<file path="src/rtl/sram_ctrl_pkg.sv">
// Shared types, defaults and elaboration helpers for the 1RW SRAM request controller.
package sram_ctrl_pkg;

  localparam int DEF_BITS       = 32;
  localparam int DEF_WORD_DEPTH = 16384;
  localparam int DEF_ADDR_WIDTH = 14;

  // One buffered read response: error flag plus returned data word.
  typedef struct packed {
    logic                err;
    logic [DEF_BITS-1:0] rdata;
  } rsp_entry_t;

  // The response FIFO needs at least two slots so a push and a pop can overlap.
  function automatic bit rsp_depth_ok(input int depth);
    return depth >= 2;
  endfunction

endpackage

</file>
<file path="src/rtl/sram_rsp_fifo.sv">
// Small synchronous FIFO holding read responses in issue order.
module sram_rsp_fifo
  import sram_ctrl_pkg::*;
#(
  parameter int  DEPTH   = 3,
  parameter type entry_t = rsp_entry_t,
  localparam int PTR_W   = (DEPTH > 1) ? $clog2(DEPTH) : 1,
  localparam int CNT_W   = $clog2(DEPTH + 1)
) (
  input  logic             clk,
  input  logic             rst_n,
  input  logic             push_i,
  input  entry_t           push_data_i,
  input  logic             pop_i,
  output entry_t           head_o,
  output logic             empty_o,
  output logic [CNT_W-1:0] count_o
);

  logic [PTR_W-1:0] wr_ptr_q, rd_ptr_q;
  logic [CNT_W-1:0] count_q;
  entry_t           mem_q [DEPTH];
  logic             full;
  logic             do_push, do_pop;

  function automatic logic [PTR_W-1:0] ptr_inc(input logic [PTR_W-1:0] p);
    return (p == PTR_W'(DEPTH - 1)) ? '0 : p + PTR_W'(1);
  endfunction

  assign full    = (count_q == CNT_W'(DEPTH));
  assign empty_o = (count_q == '0);
  assign do_push = push_i && !full;
  assign do_pop  = pop_i && !empty_o;
  assign head_o  = mem_q[rd_ptr_q];
  assign count_o = count_q;

  // Pointer and occupancy bookkeeping; reset empties the FIFO.
  always_ff @(posedge clk or negedge rst_n) begin
    if (!rst_n) begin
      wr_ptr_q <= '0;
      rd_ptr_q <= '0;
      count_q  <= '0;
    end else begin
      if (do_push) wr_ptr_q <= ptr_inc(wr_ptr_q);
      if (do_pop)  rd_ptr_q <= ptr_inc(rd_ptr_q);
      case ({do_push, do_pop})
        2'b10:   count_q <= count_q + CNT_W'(1);
        2'b01:   count_q <= count_q - CNT_W'(1);
        default: count_q <= count_q;
      endcase
    end
  end

  // Entry storage; flags pushes that arrive while full.
  // NOTE: storage is deliberately not reset -- empty pointers make stale contents unreachable.
  always_ff @(posedge clk) begin
    if (do_push) mem_q[wr_ptr_q] <= push_data_i;
    if (rst_n && push_i) begin
      assert (!full) else $error("sram_rsp_fifo: push into full FIFO");
    end
  end

endmodule

</file>
<file path="src/rtl/sram_1rw_req_ctrl.sv">
// Initiator-side controller for a 1RW SRAM macro: credit-gated requests, in-order read responses.
module sram_1rw_req_ctrl
  import sram_ctrl_pkg::*;
#(
  parameter int BITS       = DEF_BITS,
  parameter int WORD_DEPTH = DEF_WORD_DEPTH,
  parameter int ADDR_WIDTH = DEF_ADDR_WIDTH,
  parameter int RSP_DEPTH  = 3
) (
  input  logic                  clk,
  input  logic                  rst_n,
  input  logic                  req_valid,
  output logic                  req_ready,
  input  logic                  req_we,
  input  logic [ADDR_WIDTH-1:0] req_addr,
  input  logic [BITS-1:0]       req_wdata,
  input  logic [BITS-1:0]       req_wmask,
  output logic                  rsp_valid,
  input  logic                  rsp_ready,
  output logic [BITS-1:0]       rsp_rdata,
  output logic                  rsp_err,
  output logic                  sram_ce,
  output logic                  sram_we,
  output logic [ADDR_WIDTH-1:0] sram_addr,
  output logic [BITS-1:0]       sram_wd,
  output logic [BITS-1:0]       sram_wmask,
  input  logic [BITS-1:0]       sram_rd
);

  localparam int CNT_W = $clog2(RSP_DEPTH + 1);

  if (!rsp_depth_ok(RSP_DEPTH)) begin : g_depth_check
    $error("sram_1rw_req_ctrl: RSP_DEPTH must be at least 2");
  end

  typedef struct packed {
    logic            err;
    logic [BITS-1:0] rdata;
  } entry_t;

  logic             rst_done_q;
  logic             rd_inflight_q, rd_inflight_d;
  logic             rd_err_q, rd_err_d;
  logic [CNT_W-1:0] fifo_count;
  logic [CNT_W:0]   credits_used;
  logic             fifo_empty;
  logic             fire, in_range, pop;
  entry_t           push_entry, head;

  // Credit check uses registered state only, so rsp_ready never reaches req_ready.
  assign credits_used = (CNT_W + 1)'(fifo_count) + (CNT_W + 1)'(rd_inflight_q);
  assign req_ready    = rst_done_q && (credits_used < (CNT_W + 1)'(RSP_DEPTH));
  assign fire         = req_valid && req_ready;
  assign in_range     = 32'(req_addr) < 32'(WORD_DEPTH);

  assign rd_inflight_d = fire && !req_we;
  assign rd_err_d      = fire && !req_we && !in_range;

  // Out-of-range reads never touch the macro, so their data is forced to zero.
  assign push_entry.err   = rd_err_q;
  assign push_entry.rdata = rd_err_q ? '0 : sram_rd;

  // Macro pins follow the fire cycle; everything is zeroed when the macro is idle.
  // NOTE: every output gets a default first so no path leaves a latch behind.
  always_comb begin
    sram_ce    = fire && in_range;
    sram_we    = 1'b0;
    sram_addr  = '0;
    sram_wd    = '0;
    sram_wmask = '0;
    if (sram_ce) begin
      sram_we    = req_we;
      sram_addr  = req_addr;
      sram_wd    = req_wdata;
      sram_wmask = req_wmask;
    end
  end

  // Reset-done flag and the one-deep read-in-flight stage that feeds the FIFO.
  // NOTE: sequential state uses non-blocking assignments so all registers update together.
  always_ff @(posedge clk or negedge rst_n) begin
    if (!rst_n) begin
      rst_done_q    <= 1'b0;
      rd_inflight_q <= 1'b0;
      rd_err_q      <= 1'b0;
    end else begin
      rst_done_q    <= 1'b1;
      rd_inflight_q <= rd_inflight_d;
      rd_err_q      <= rd_err_d;
    end
  end

  assign pop = rsp_valid && rsp_ready;

  sram_rsp_fifo #(
    .DEPTH   (RSP_DEPTH),
    .entry_t (entry_t)
  ) u_rsp_fifo (
    .clk         (clk),
    .rst_n       (rst_n),
    .push_i      (rd_inflight_q),
    .push_data_i (push_entry),
    .pop_i       (pop),
    .head_o      (head),
    .empty_o     (fifo_empty),
    .count_o     (fifo_count)
  );

  assign rsp_valid = !fifo_empty;
  assign rsp_rdata = head.rdata;
  assign rsp_err   = head.err;

endmodule

</file>
<file path="config.mk">
export PLATFORM = ihp-sg13g2
export DESIGN_NAME = sram_1rw_req_ctrl
export DESIGN_NICKNAME = d
export VERILOG_FILES = /design/src/rtl/sram_ctrl_pkg.sv /design/src/rtl/sram_rsp_fifo.sv /design/src/rtl/sram_1rw_req_ctrl.sv
export SDC_FILE = /design/constraint.sdc
export NUM_CORES = 1
export LEC_CHECK = 0
export BUFFER_PORTS_ARGS = -buffer_cell sg13g2_buf_2
export CAP_MARGIN = 20
export CORE_MARGIN = 24
export CORE_UTILIZATION = 26
export CTS_BUF_LIST = sg13g2_buf_8
export DETAILED_ROUTE_END_ITERATION = 7
export PLACE_DENSITY = 0.44
export SYNTH_ARGS = -nofsm -noshare
export SYNTH_HDL_FRONTEND = slang
export SYNTH_SLANG_ARGS = --single-unit
</file>
<file path="constraint.sdc">
create_clock -name clk -period 1.2 [get_ports clk]
set_input_delay 0.18 -clock clk [delete_from_list [all_inputs] [get_ports clk]]
set_output_delay 0.18 -clock clk [all_outputs]
set_load 0.02 [all_outputs]
</file>
# --- After elaboration in Yosys (flattened, before gate mapping) ---
# Memories as Yosys holds them, arrays and structs flattened.
# Cells that the tools add are included.
# Widths: inputs -> output; s select.
op_classes:
  n_lt_le_gt_ge: 1
  n_eq_ne: 5
  add_sub_neg: 5
  mux: 9
  n_reduce_logical: 11
ops:
  columns: ["operator", "count"]
  rows:
  - ["$mux 32", 2]
  - ["$mux 14", 1]
  - ["$eq 2x2->1 const B", 4]
  - ["$add 2x1->2 const B", 3]
  - ["$logic_and 1x1->1", 6]
  - ["$mux 2", 2]
  - ["$pmux 2 s2", 1]
  - ["$add 2x1->3", 1]
  - ["$logic_not 1->1", 3]
  - ["$lt 3x2->1 const B", 1]
  - ["$mux 1", 3]
  - ["$eq 2x1->1 const B", 1]
  - ["$logic_not 2->1", 1]
  - ["$reduce_bool 2->1", 1]
  - ["$sub 2x1->2 const B", 1]
word_totals:
  elab_cells: 37
  input_bits: 115
  regBits: 8
  mem_bits_rw: 96
  n_memories: 1
  output_inout_bits: 115
memory_table:
  columns: ["memory", "words", "width", "rd", "rd_ports_with_merged_regs", "write_ports", "line", "text"]
  rows:
  - ["u_rsp_fifo.mem_q", 3, 32, 1, 0, 1, "sram_rsp_fifo.sv:22", "entry_t mem_q [DEPTH];"]

# --- Longest topological paths before layout ---
# Gate-level depths: netlist of run 1.
depth:
  ltp_word: 6
  ltp_mapped: 6
  mapped_depth_nobuf: 3

# --- Modules after synthesis ---
# A second synthesis of run 1 with hierarchy kept.
unflattened:
  cells_unflattened: 508
  area_unflattened_um2: 10371.1
by_module_without_submodules:
  columns: ["module", "area_per_inst_um2", "seq_area_each_um2", "cells_per_inst", "n_inst"]
  rows:
  - ["sram_rsp_fifo", 8701.9, 5143.8, 391, 1]
  - ["sram_1rw_req_ctrl", 1669.2, 98.0, 117, 1]

# --- Least setup slack after synthesis of run 1 ---
# Ideal clock, no wire load.
synth_timing:
  path_type: "register to output"
  start: "register rd_inflight_q"
  end: "output port sram_wd[22]"
  path_slack_ns: 0.179
  stages_incl_launch_ff: 7
  required_time_ns: 1.020
  t_arrival_ns: 0.841
  path_buffers: 3
  cell_sequence: "dfrbpq_1 > buf_8 > o21ai_1 > and3_2 > buf_16 > buf_16 > and2_1"
synth_between:
  elab_chain_len: 5
synth_lines:
  columns: ["element", "line", "text"]
  rows:
  - ["start: declaration", "sram_1rw_req_ctrl.sv:42", "logic rd_inflight_q, rd_inflight_d;"]
  - ["start signal: assignment", "sram_1rw_req_ctrl.sv:88", "rd_inflight_q <= rd_inflight_d;"]
  - ["$add 2x1->3", "sram_1rw_req_ctrl.sv:51", "assign credits_used = (CNT_W + 1)'(fifo_count) + (CNT_W + 1)'(rd_inflight_q);"]
  - ["$lt 3x2->1", "sram_1rw_req_ctrl.sv:52", "assign req_ready = rst_done_q && (credits_used < (CNT_W + 1)'(RSP_DEPTH));"]
  - ["$logic_and 1x1->1", "sram_1rw_req_ctrl.sv:52", null]
  - ["$logic_and 1x1->1", "sram_1rw_req_ctrl.sv:53", "assign fire = req_valid && req_ready;"]
  - ["named net sram_ce", "sram_1rw_req_ctrl.sv:22", "output logic sram_ce,"]
  - ["$mux 32", "sram_1rw_req_ctrl.sv:71", "if (sram_ce) begin"]
  - ["end: declaration", "sram_1rw_req_ctrl.sv:25", "output logic [BITS-1:0] sram_wd,"]
# The timed path passes the listed nets, and every way through them passes these cells.

# --- Worst setup path after layout of run 1 ---
layout_timing:
  start: "register rd_inflight_q"
  end: "output port sram_wd[22]"
layout_between:
  elab_chain_len: 5
layout_lines:
  columns: ["element", "line"]
  rows:
  - ["$add 2x1->3", "sram_1rw_req_ctrl.sv:51"]
  - ["$lt 3x2->1", "sram_1rw_req_ctrl.sv:52"]
  - ["$logic_and 1x1->1", "sram_1rw_req_ctrl.sv:52"]
  - ["$logic_and 1x1->1", "sram_1rw_req_ctrl.sv:53"]
  - ["$mux 32", "sram_1rw_req_ctrl.sv:71"]
# No other way between the ends.

==> results by group, run 1 <==
Yosys
  – Flops & latches, synth: 104
  – Leading register cell type out of synthesis: sg13g2_dfrbpq_1
  – Total standard cell area after synthesis: 9930 um^2
  – Avg Synthesized Cell Area: 20.8 um^2
  – Register area share after synthesis: 51.3%
  – Top-area cell type share of the netlist area: 51.3%
  – Number of instances in the synthesized netlist: 477
  – Post-synthesis cell type with the largest combined area: sg13g2_dfrbpq_1
  – Count leader, synth: sg13g2_dfrbpq_1
  – Area contributors post-synth: sg13g2_dfrbpq_1 (51%), sg13g2_mux2_1 (18%), sg13g2_and2_1 (7.5%), sg13g2_buf_16 (6.9%), sg13g2_o21ai_1 (3.6%)
  – Yosys synthesis warning count: 1
  – Number of distinct library cells after synthesis: 23
  – Post-synth top cells: sg13g2_dfrbpq_1 (104), sg13g2_mux2_1 (98), sg13g2_and2_1 (82), sg13g2_o21ai_1 (39), sg13g2_nor2b_1 (34)

Worst setup path
  – Kind of end point of the critical path: primary output
  – Endpoint required time on the critical path: 1.02 ns
  – Startpoint-to-endpoint class of the critical path: flop to primary output
  – Capturing element of the worst setup path: sram_wd[22]
  – RR Startpoint: u_rsp_fifo.count_o[0]
  – Reg2Reg Capture Point: u_rsp_fifo.mem_q[2][16]
  – Critical path data arrival time: 1.16 ns
  – Critical-path maximum fanout: 8
  – Register-to-Register Path Depth: 6
  – Origin of the worst setup path: rd_inflight_q
  – Register-to-register setup slack: 0.08 ns
  – Startpoint class of the critical path: flop

Status
  – Violations in the final reports: fanout limit, setup timing
  – Outcome: finished with violations

Pwr
  – Share of total power consumed by net switching: 26.0%
  – Sequential group share of total power: 49.0%
  – Leakage dissipation: 1570 nW
  – Pwr dens: 1020 nW/um^2
  – Net switching power figure: 4.01 mW
  – Maximum vdd drop: 17.9 mV
  – Clock group share of total power: 12.5%
  – Combinational share of power: 38.5%
  – Internal cell power: 11.4 mW

Clock tree
  – TritonCTS clock tree: built
  – H-tree levels: 4
  – Clock transition at the registers of the reported paths: 0.03 ns
  – Bufs on Longest Clock Path: 2
  – Latest clock arrival within the worst-skew pair: 0.23 ns
  – Number of hold buffers added after cts: 0
  – Clock net sink count: 104
  – Number of CTS-inserted buffers: 17
  – Root buf cell: sg13g2_buf_8

STA
  – Period utilisation layout: 112%
  – Final hold slack: 0.0667 ns
  – Relative slew slack: 91.8%
  – Fin crit period: 1.34 ns
  – RSZ-0062 raised after global routing: yes
  – Slew at the pin closest to its max-slew limit: 0.206 ns
  – Max-fanout violation count: 1
  – Number of endpoints with negative hold slack in the final report: 0
  – Clock skew: 0.00449 ns
  – Final Max Slew Viols: 0
  – Final setup violation count: 80
  – Fmax: 744 MHz
  – Final worst slack: -0.144 ns

Finish
  – Proportion of layout cells with a drive suffix above 1: 44.4%
  – Total number of nets in the final design: 970
  – Design area: 15200 um^2
  – Number of fill cells: 2249
  – Antenna Diode Count: 0
  – Area used by sequential logic in the layout: 5100 um^2
  – Area growth, synth to finish: 52.9%
  – Area occupied by multi-input gates: 4120 um^2

Routing
  – Via/cell ratio: 5.13
  – Average routed wire per standard cell: 31.2 um
  – Number of detailed-route iterations in the first pass: 4
  – Final wirelength: 26.9 mm
  – Overall via count from detail_route: 4419
  – Number of DRC markers in iteration 0: 176
  – Final antenna-violating net count: 0
  – DR DRC count: 0

Floorplanning
  – Well-Tap Cells: 0
  – Die height: 243 um
  – Core region area: 37700 um^2
  – Number of top-level pins: 230
  – Starting Density: 26.4%
  – Total number of placement rows: 51
  – DIE AREA: 59300 um^2
  – Die X: 243 um

Global route
  – Largest net degree at the start of global routing: 17
  – Number of global-route vias before repair: 4903
  – GRT Residual Overflow: 0
  – Global-route total usage across every layer: 6.03%
  – Wire length of the first global-routing pass: 38.6 mm
  – Antenna violations before repair: 0

Placement
  – Count of input and output buffers: 228
  – Post-detailed-placement half-perimeter wirelength: 20.5 mm
  – GP Congestion: 0.706
  – Placement Cell Area: 12500 um^2
  – Placement-stage worst setup slack: -0.202 ns

Run
  – Number of violations of the max-capacitance limit: 0

Hold path
  – Class of the most critical hold timing path: primary input to flop
-- metrics by stage --
stage               setup TNS [ns]  utilization [%]  total power, mW  std cells
floorplan                        0                -             10.4        573
global placement                 0             33.1             12.0        825
detailed placement           -4.15             33.1             12.1        826
CTS                         -11.27             38.4             14.7        855
global route                -20.14             40.3             16.3        861
finish                       -9.12             40.3             15.4        861
-- cell families after synthesis --
group	share of synthesized area [%]
other cells	0.146
mux	17.9
flops	51.3
buf+inv	9.99
simple gates	14.0
compound gates	6.61
-- sequential cells by signal (all words and copies together) (netlist names) --
| name | cells |
|---|---|
| u_rsp_fifo.rd_ptr_q | 2 |
| u_rsp_fifo.wr_ptr_q | 2 |
| u_rsp_fifo.count_o | 2 |
| rst_done_q | 1 |
| u_rsp_fifo.mem_q | 96 |
| rd_inflight_q | 1 |
-- layout by cell type, fill, tap and decap left out, drive strengths merged, types with 2 or more instances in the layout --
master  synthesis  routed
inv             3      11
mux2           98      98
nor2b          34      34
a21oi          32      32
dfrbpq        104     104
nand4           3       3
nand2          34      34
o21ai          39      39
and2           82      82
nand2b          2       2
tiehi           1      97
buf            39     319
-- power by group through the flow --
stage / Combinational, mW / Sequential [mW] / Clock, mW
after floorplan: 3.02 / 7.34 / 0
after global placement: 4.49 / 7.51 / 0
after detailed placement: 4.54 / 7.56 / 0
after CTS: 5.20 / 7.54 / 2.01
after global routing: 6.45 / 7.72 / 2.13
final: 5.95 / 7.57 / 1.92
-- final cells by class --
class | count | area share (%)
clock inverter | 8 | 0.287
tie | 98 | 4.68
timing repair buffer | 302 | 31.6
inverter | 3 | 0.108
sequential | 104 | 33.6
multi-input combinational | 329 | 27.1
clock buffer | 17 | 2.64
-- how the worst min path moves through the flow --
stage                                        from  cells after the start                 endpoint  slack [ns]
final                                      req_we                      2            rd_inflight_q        0.07
after global routing                       req_we                      2            rd_inflight_q        0.03
after floorplan                            req_we                      1            rd_inflight_q        0.23
after detailed placement  u_rsp_fifo.mem_q[0][28]                      1  u_rsp_fifo.mem_q[0][28]        0.31
after global placement    u_rsp_fifo.mem_q[0][24]                      1  u_rsp_fifo.mem_q[0][24]        0.31
after CTS                                  req_we                      2            rd_inflight_q        0.04
-- per-layer routing --
metal   vias up  wire [um]  track usage, %
Metal1     2348          -               -
Metal2     2033      12700            13.0
Metal3       36      14000            11.2
Metal4        2        184          0.0295
Metal5        -          4               0
-- critical path, cell delays in order, from the launching register on --
cell,delay [ns]
sg13g2_dfrbpq_1,0.17
sg13g2_o21ai_1,0.12
sg13g2_and3_2,0.20
sg13g2_buf_8,0.09
sg13g2_buf_16,0.08
sg13g2_buf_16,0.07
sg13g2_and2_1,0.11
sg13g2_buf_8,0.09
-- timing repair --
item / in CTS / in global routing
endpoints found under the setup margin: 110 / 112
gates resized for setup: 139 / 93
pin swaps: 75 / 34
setup buffers: 4 / 6
Power figures use the tool's default switching activity.
==> run 2, diff against run 1 <==
REMOVE_ABC_BUFFERS = 1   (was not set)
==> run 2 against run 1 <==
Net effect: the flow still finishes with violations (fanout limit, setup timing); sequential share of layout area down 0.44 points; highest routed layer is now Metal4; core utilization up 0.54 points; first-iteration DRC count down 7.4%; sequential power about the same.
==> results by group, run 2 (synthesized netlist as in run 1, its figures left out) <==
Status
  – Outcome: finished with violations
  – Violations in the final reports: fanout limit, setup timing

Placement
  – Post-detailed-placement half-perimeter wirelength: 20.8 mm
  – Count of input and output buffers: 228
  – GP Congestion: 0.639
  – Placement-stage worst setup slack: -0.165 ns

STA
  – Fmax: 625 MHz
  – Clock skew: 0.00596 ns
  – Final Max Slew Viols: 0
  – Max-fanout violation count: 1
  – Summed negative setup slack over all endpoints: -22.74 ns
  – Period utilisation layout: 133%
  – Fin crit period: 1.60 ns
  – Slew at the pin closest to its max-slew limit: 0.189 ns
  – Final setup violation count: 81
  – Relative slew slack: 92.5%
  – Final hold slack: 0.0661 ns
  – Final worst slack: -0.399 ns
  – RSZ-0062 raised after global routing: yes
  – Number of endpoints with negative hold slack in the final report: 0

Routing
  – DR DRC count: 0
  – Average routed wire per standard cell: 30.6 um
  – Final antenna-violating net count: 0
  – WL Metal4: 340 um
  – Via/cell ratio: 5.03
  – Final wirelength: 26.7 mm
  – Number of detailed-route iterations in the first pass: 4
  – Metal3 layer wire length in the routed design: 14.1 mm
  – Wire length on Metal2: 12.3 mm
  – Overall via count from detail_route: 4400
  – Number of DRC markers in iteration 0: 163

Global route
  – Largest net degree at the start of global routing: 17
  – Global-route total usage across every layer: 5.78%
  – Antenna violations before repair: 0
  – Wire length of the first global-routing pass: 37.4 mm
  – GRT Residual Overflow: 0
  – Number of global-route vias before repair: 4986

Floorplanning
  – DIE AREA: 59300 um^2
  – Core region area: 37700 um^2
  – Number of top-level pins: 230
  – Total number of placement rows: 51
  – Die X: 243 um
  – Die height: 243 um
  – Starting Density: 26.4%
  – Well-Tap Cells: 0

Pwr
  – Leakage dissipation: 1550 nW
  – Pwr dens: 1010 nW/um^2
  – Maximum vdd drop: 12.6 mV

Worst setup path
  – Origin of the worst setup path: rd_inflight_q
  – CP Cell Sequence: o21ai_1 -> and3_2 -> buf_8 -> buf_16 -> buf_16 -> buf_16 -> buf_16 -> buf_16 -> buf_16 -> and2_1 -> buf_8
  – Reg2Reg Capture Point: u_rsp_fifo.mem_q[1][17]
  – Startpoint-to-endpoint class of the critical path: flop to primary output
  – Slowest library cell on the worst path: sg13g2_and3_2
  – Register-to-Register Path Depth: 6
  – Most Frequent Cell on Critical Path: sg13g2_buf_16
  – Capturing element of the worst setup path: sram_wd[28]
  – Startpoint class of the critical path: flop
  – Critical path data arrival time: 1.42 ns
  – Buf+Inv Stages, Crit Path: 8
  – Critical-path maximum fanout: 8
  – RR Startpoint: rd_inflight_q
  – Family with the most delay on the worst path: buffers and inverters
  – Peak per-stage delay on the critical path: 0.19 ns
  – Kind of end point of the critical path: primary output
  – Stages on worst setup path: 11
  – Endpoint required time on the critical path: 1.02 ns
  – Register-to-register setup slack: 0.11 ns

Clock tree
  – Clock net sink count: 104
  – Clock transition at the registers of the reported paths: 0.03 ns
  – Latest clock arrival within the worst-skew pair: 0.24 ns
  – Bufs on Longest Clock Path: 2
  – Root buf cell: sg13g2_buf_8
  – H-tree levels: 4
  – TritonCTS clock tree: built
  – Number of CTS-inserted buffers: 17
  – Number of hold buffers added after cts: 0

Finish
  – Flip-flop count of the largest register after layout: 96
  – Area growth, synth to finish: 55.0%
  – Total number of nets in the final design: 983
  – Proportion of layout cells with a drive suffix above 1: 45.1%
  – Most common cell after layout, fill and taps aside: sg13g2_buf_2
  – Top library cells by usage in the layout, fill and taps aside: sg13g2_buf_2 (177), sg13g2_buf_8 (104), sg13g2_dfrbpq_1 (102)
  – Antenna Diode Count: 0
  – Number of fill cells: 2270
  – Top reg by flops: u_rsp_fifo.mem_q

Run
  – Number of violations of the max-capacitance limit: 0

Hold path
  – Class of the most critical hold timing path: primary input to flop
[run 2: what timing repair did]
item | in CTS | in global routing
setup buffers | 19 | 9
endpoints found under the setup margin | 110 | 139
pin swaps | 48 | 55
resized for setup | 93 | 123
[run 2: final cells by class]
class,instances,area [um^2],area share [%]
Timing Repair Buffer,315,5000,32.5
Clock inverter,8,43.5,0.283
Tie cell,98,711,4.62
Clock buffer,17,401,2.60
Sequential cell,104,5100,33.1
Multi-Input combinational cell,329,4120,26.8
Inverter,3,16.3,0.106
[run 2: stage by stage]
step	instances	total power [mW]	util (%)	instance area [um^2]
after floorplan	534	10.2	-	9650
after global placement	824	12.2	33.7	12700
after detailed placement	824	12.2	33.7	12700
after CTS	868	14.7	37.7	14200
after global routing	874	16.4	40.9	15400
final	874	15.6	40.9	15400
[run 2: routing by layer]
| layer | vias to the layer above | share of wire (%) | GRT usage (%) |
|---|---|---|---|
| Metal3 | 51 | 53 | 11.1 |
| Metal4 | 0 | 1.3 | 0.0738 |
| Metal1 | 2371 | - | - |
| Metal2 | 1978 | 46 | 12.0 |
| Metal5 | - | 0 | 0 |
[run 2: power breakdown]
| part | internal, mW | switching (mW) | total [mW] |
|---|---|---|---|
| Combinational | 3.55 | 2.56 | 6.11 |
| Sequential | 6.95 | 0.608 | 7.56 |
| Clock | 1.05 | 0.882 | 1.94 |
| Total | 11.6 | 4.05 | 15.6 |
[run 2: how the worst min path moves through the flow]
stage	startpoint	to	slack [ns]	depth (start not counted)
6_report	req_we	rd_inflight_q	0.07	2
3_3_place_gp	u_rsp_fifo.mem_q[0][4]	u_rsp_fifo.mem_q[0][4]	0.31	1
2_1_floorplan	req_we	rd_inflight_q	0.23	1
4_1_cts	req_we	rd_inflight_q	0.04	2
3_5_place_dp	u_rsp_fifo.mem_q[0][10]	u_rsp_fifo.mem_q[0][10]	0.31	1
5_1_grt	req_we	rd_inflight_q	0.05	2
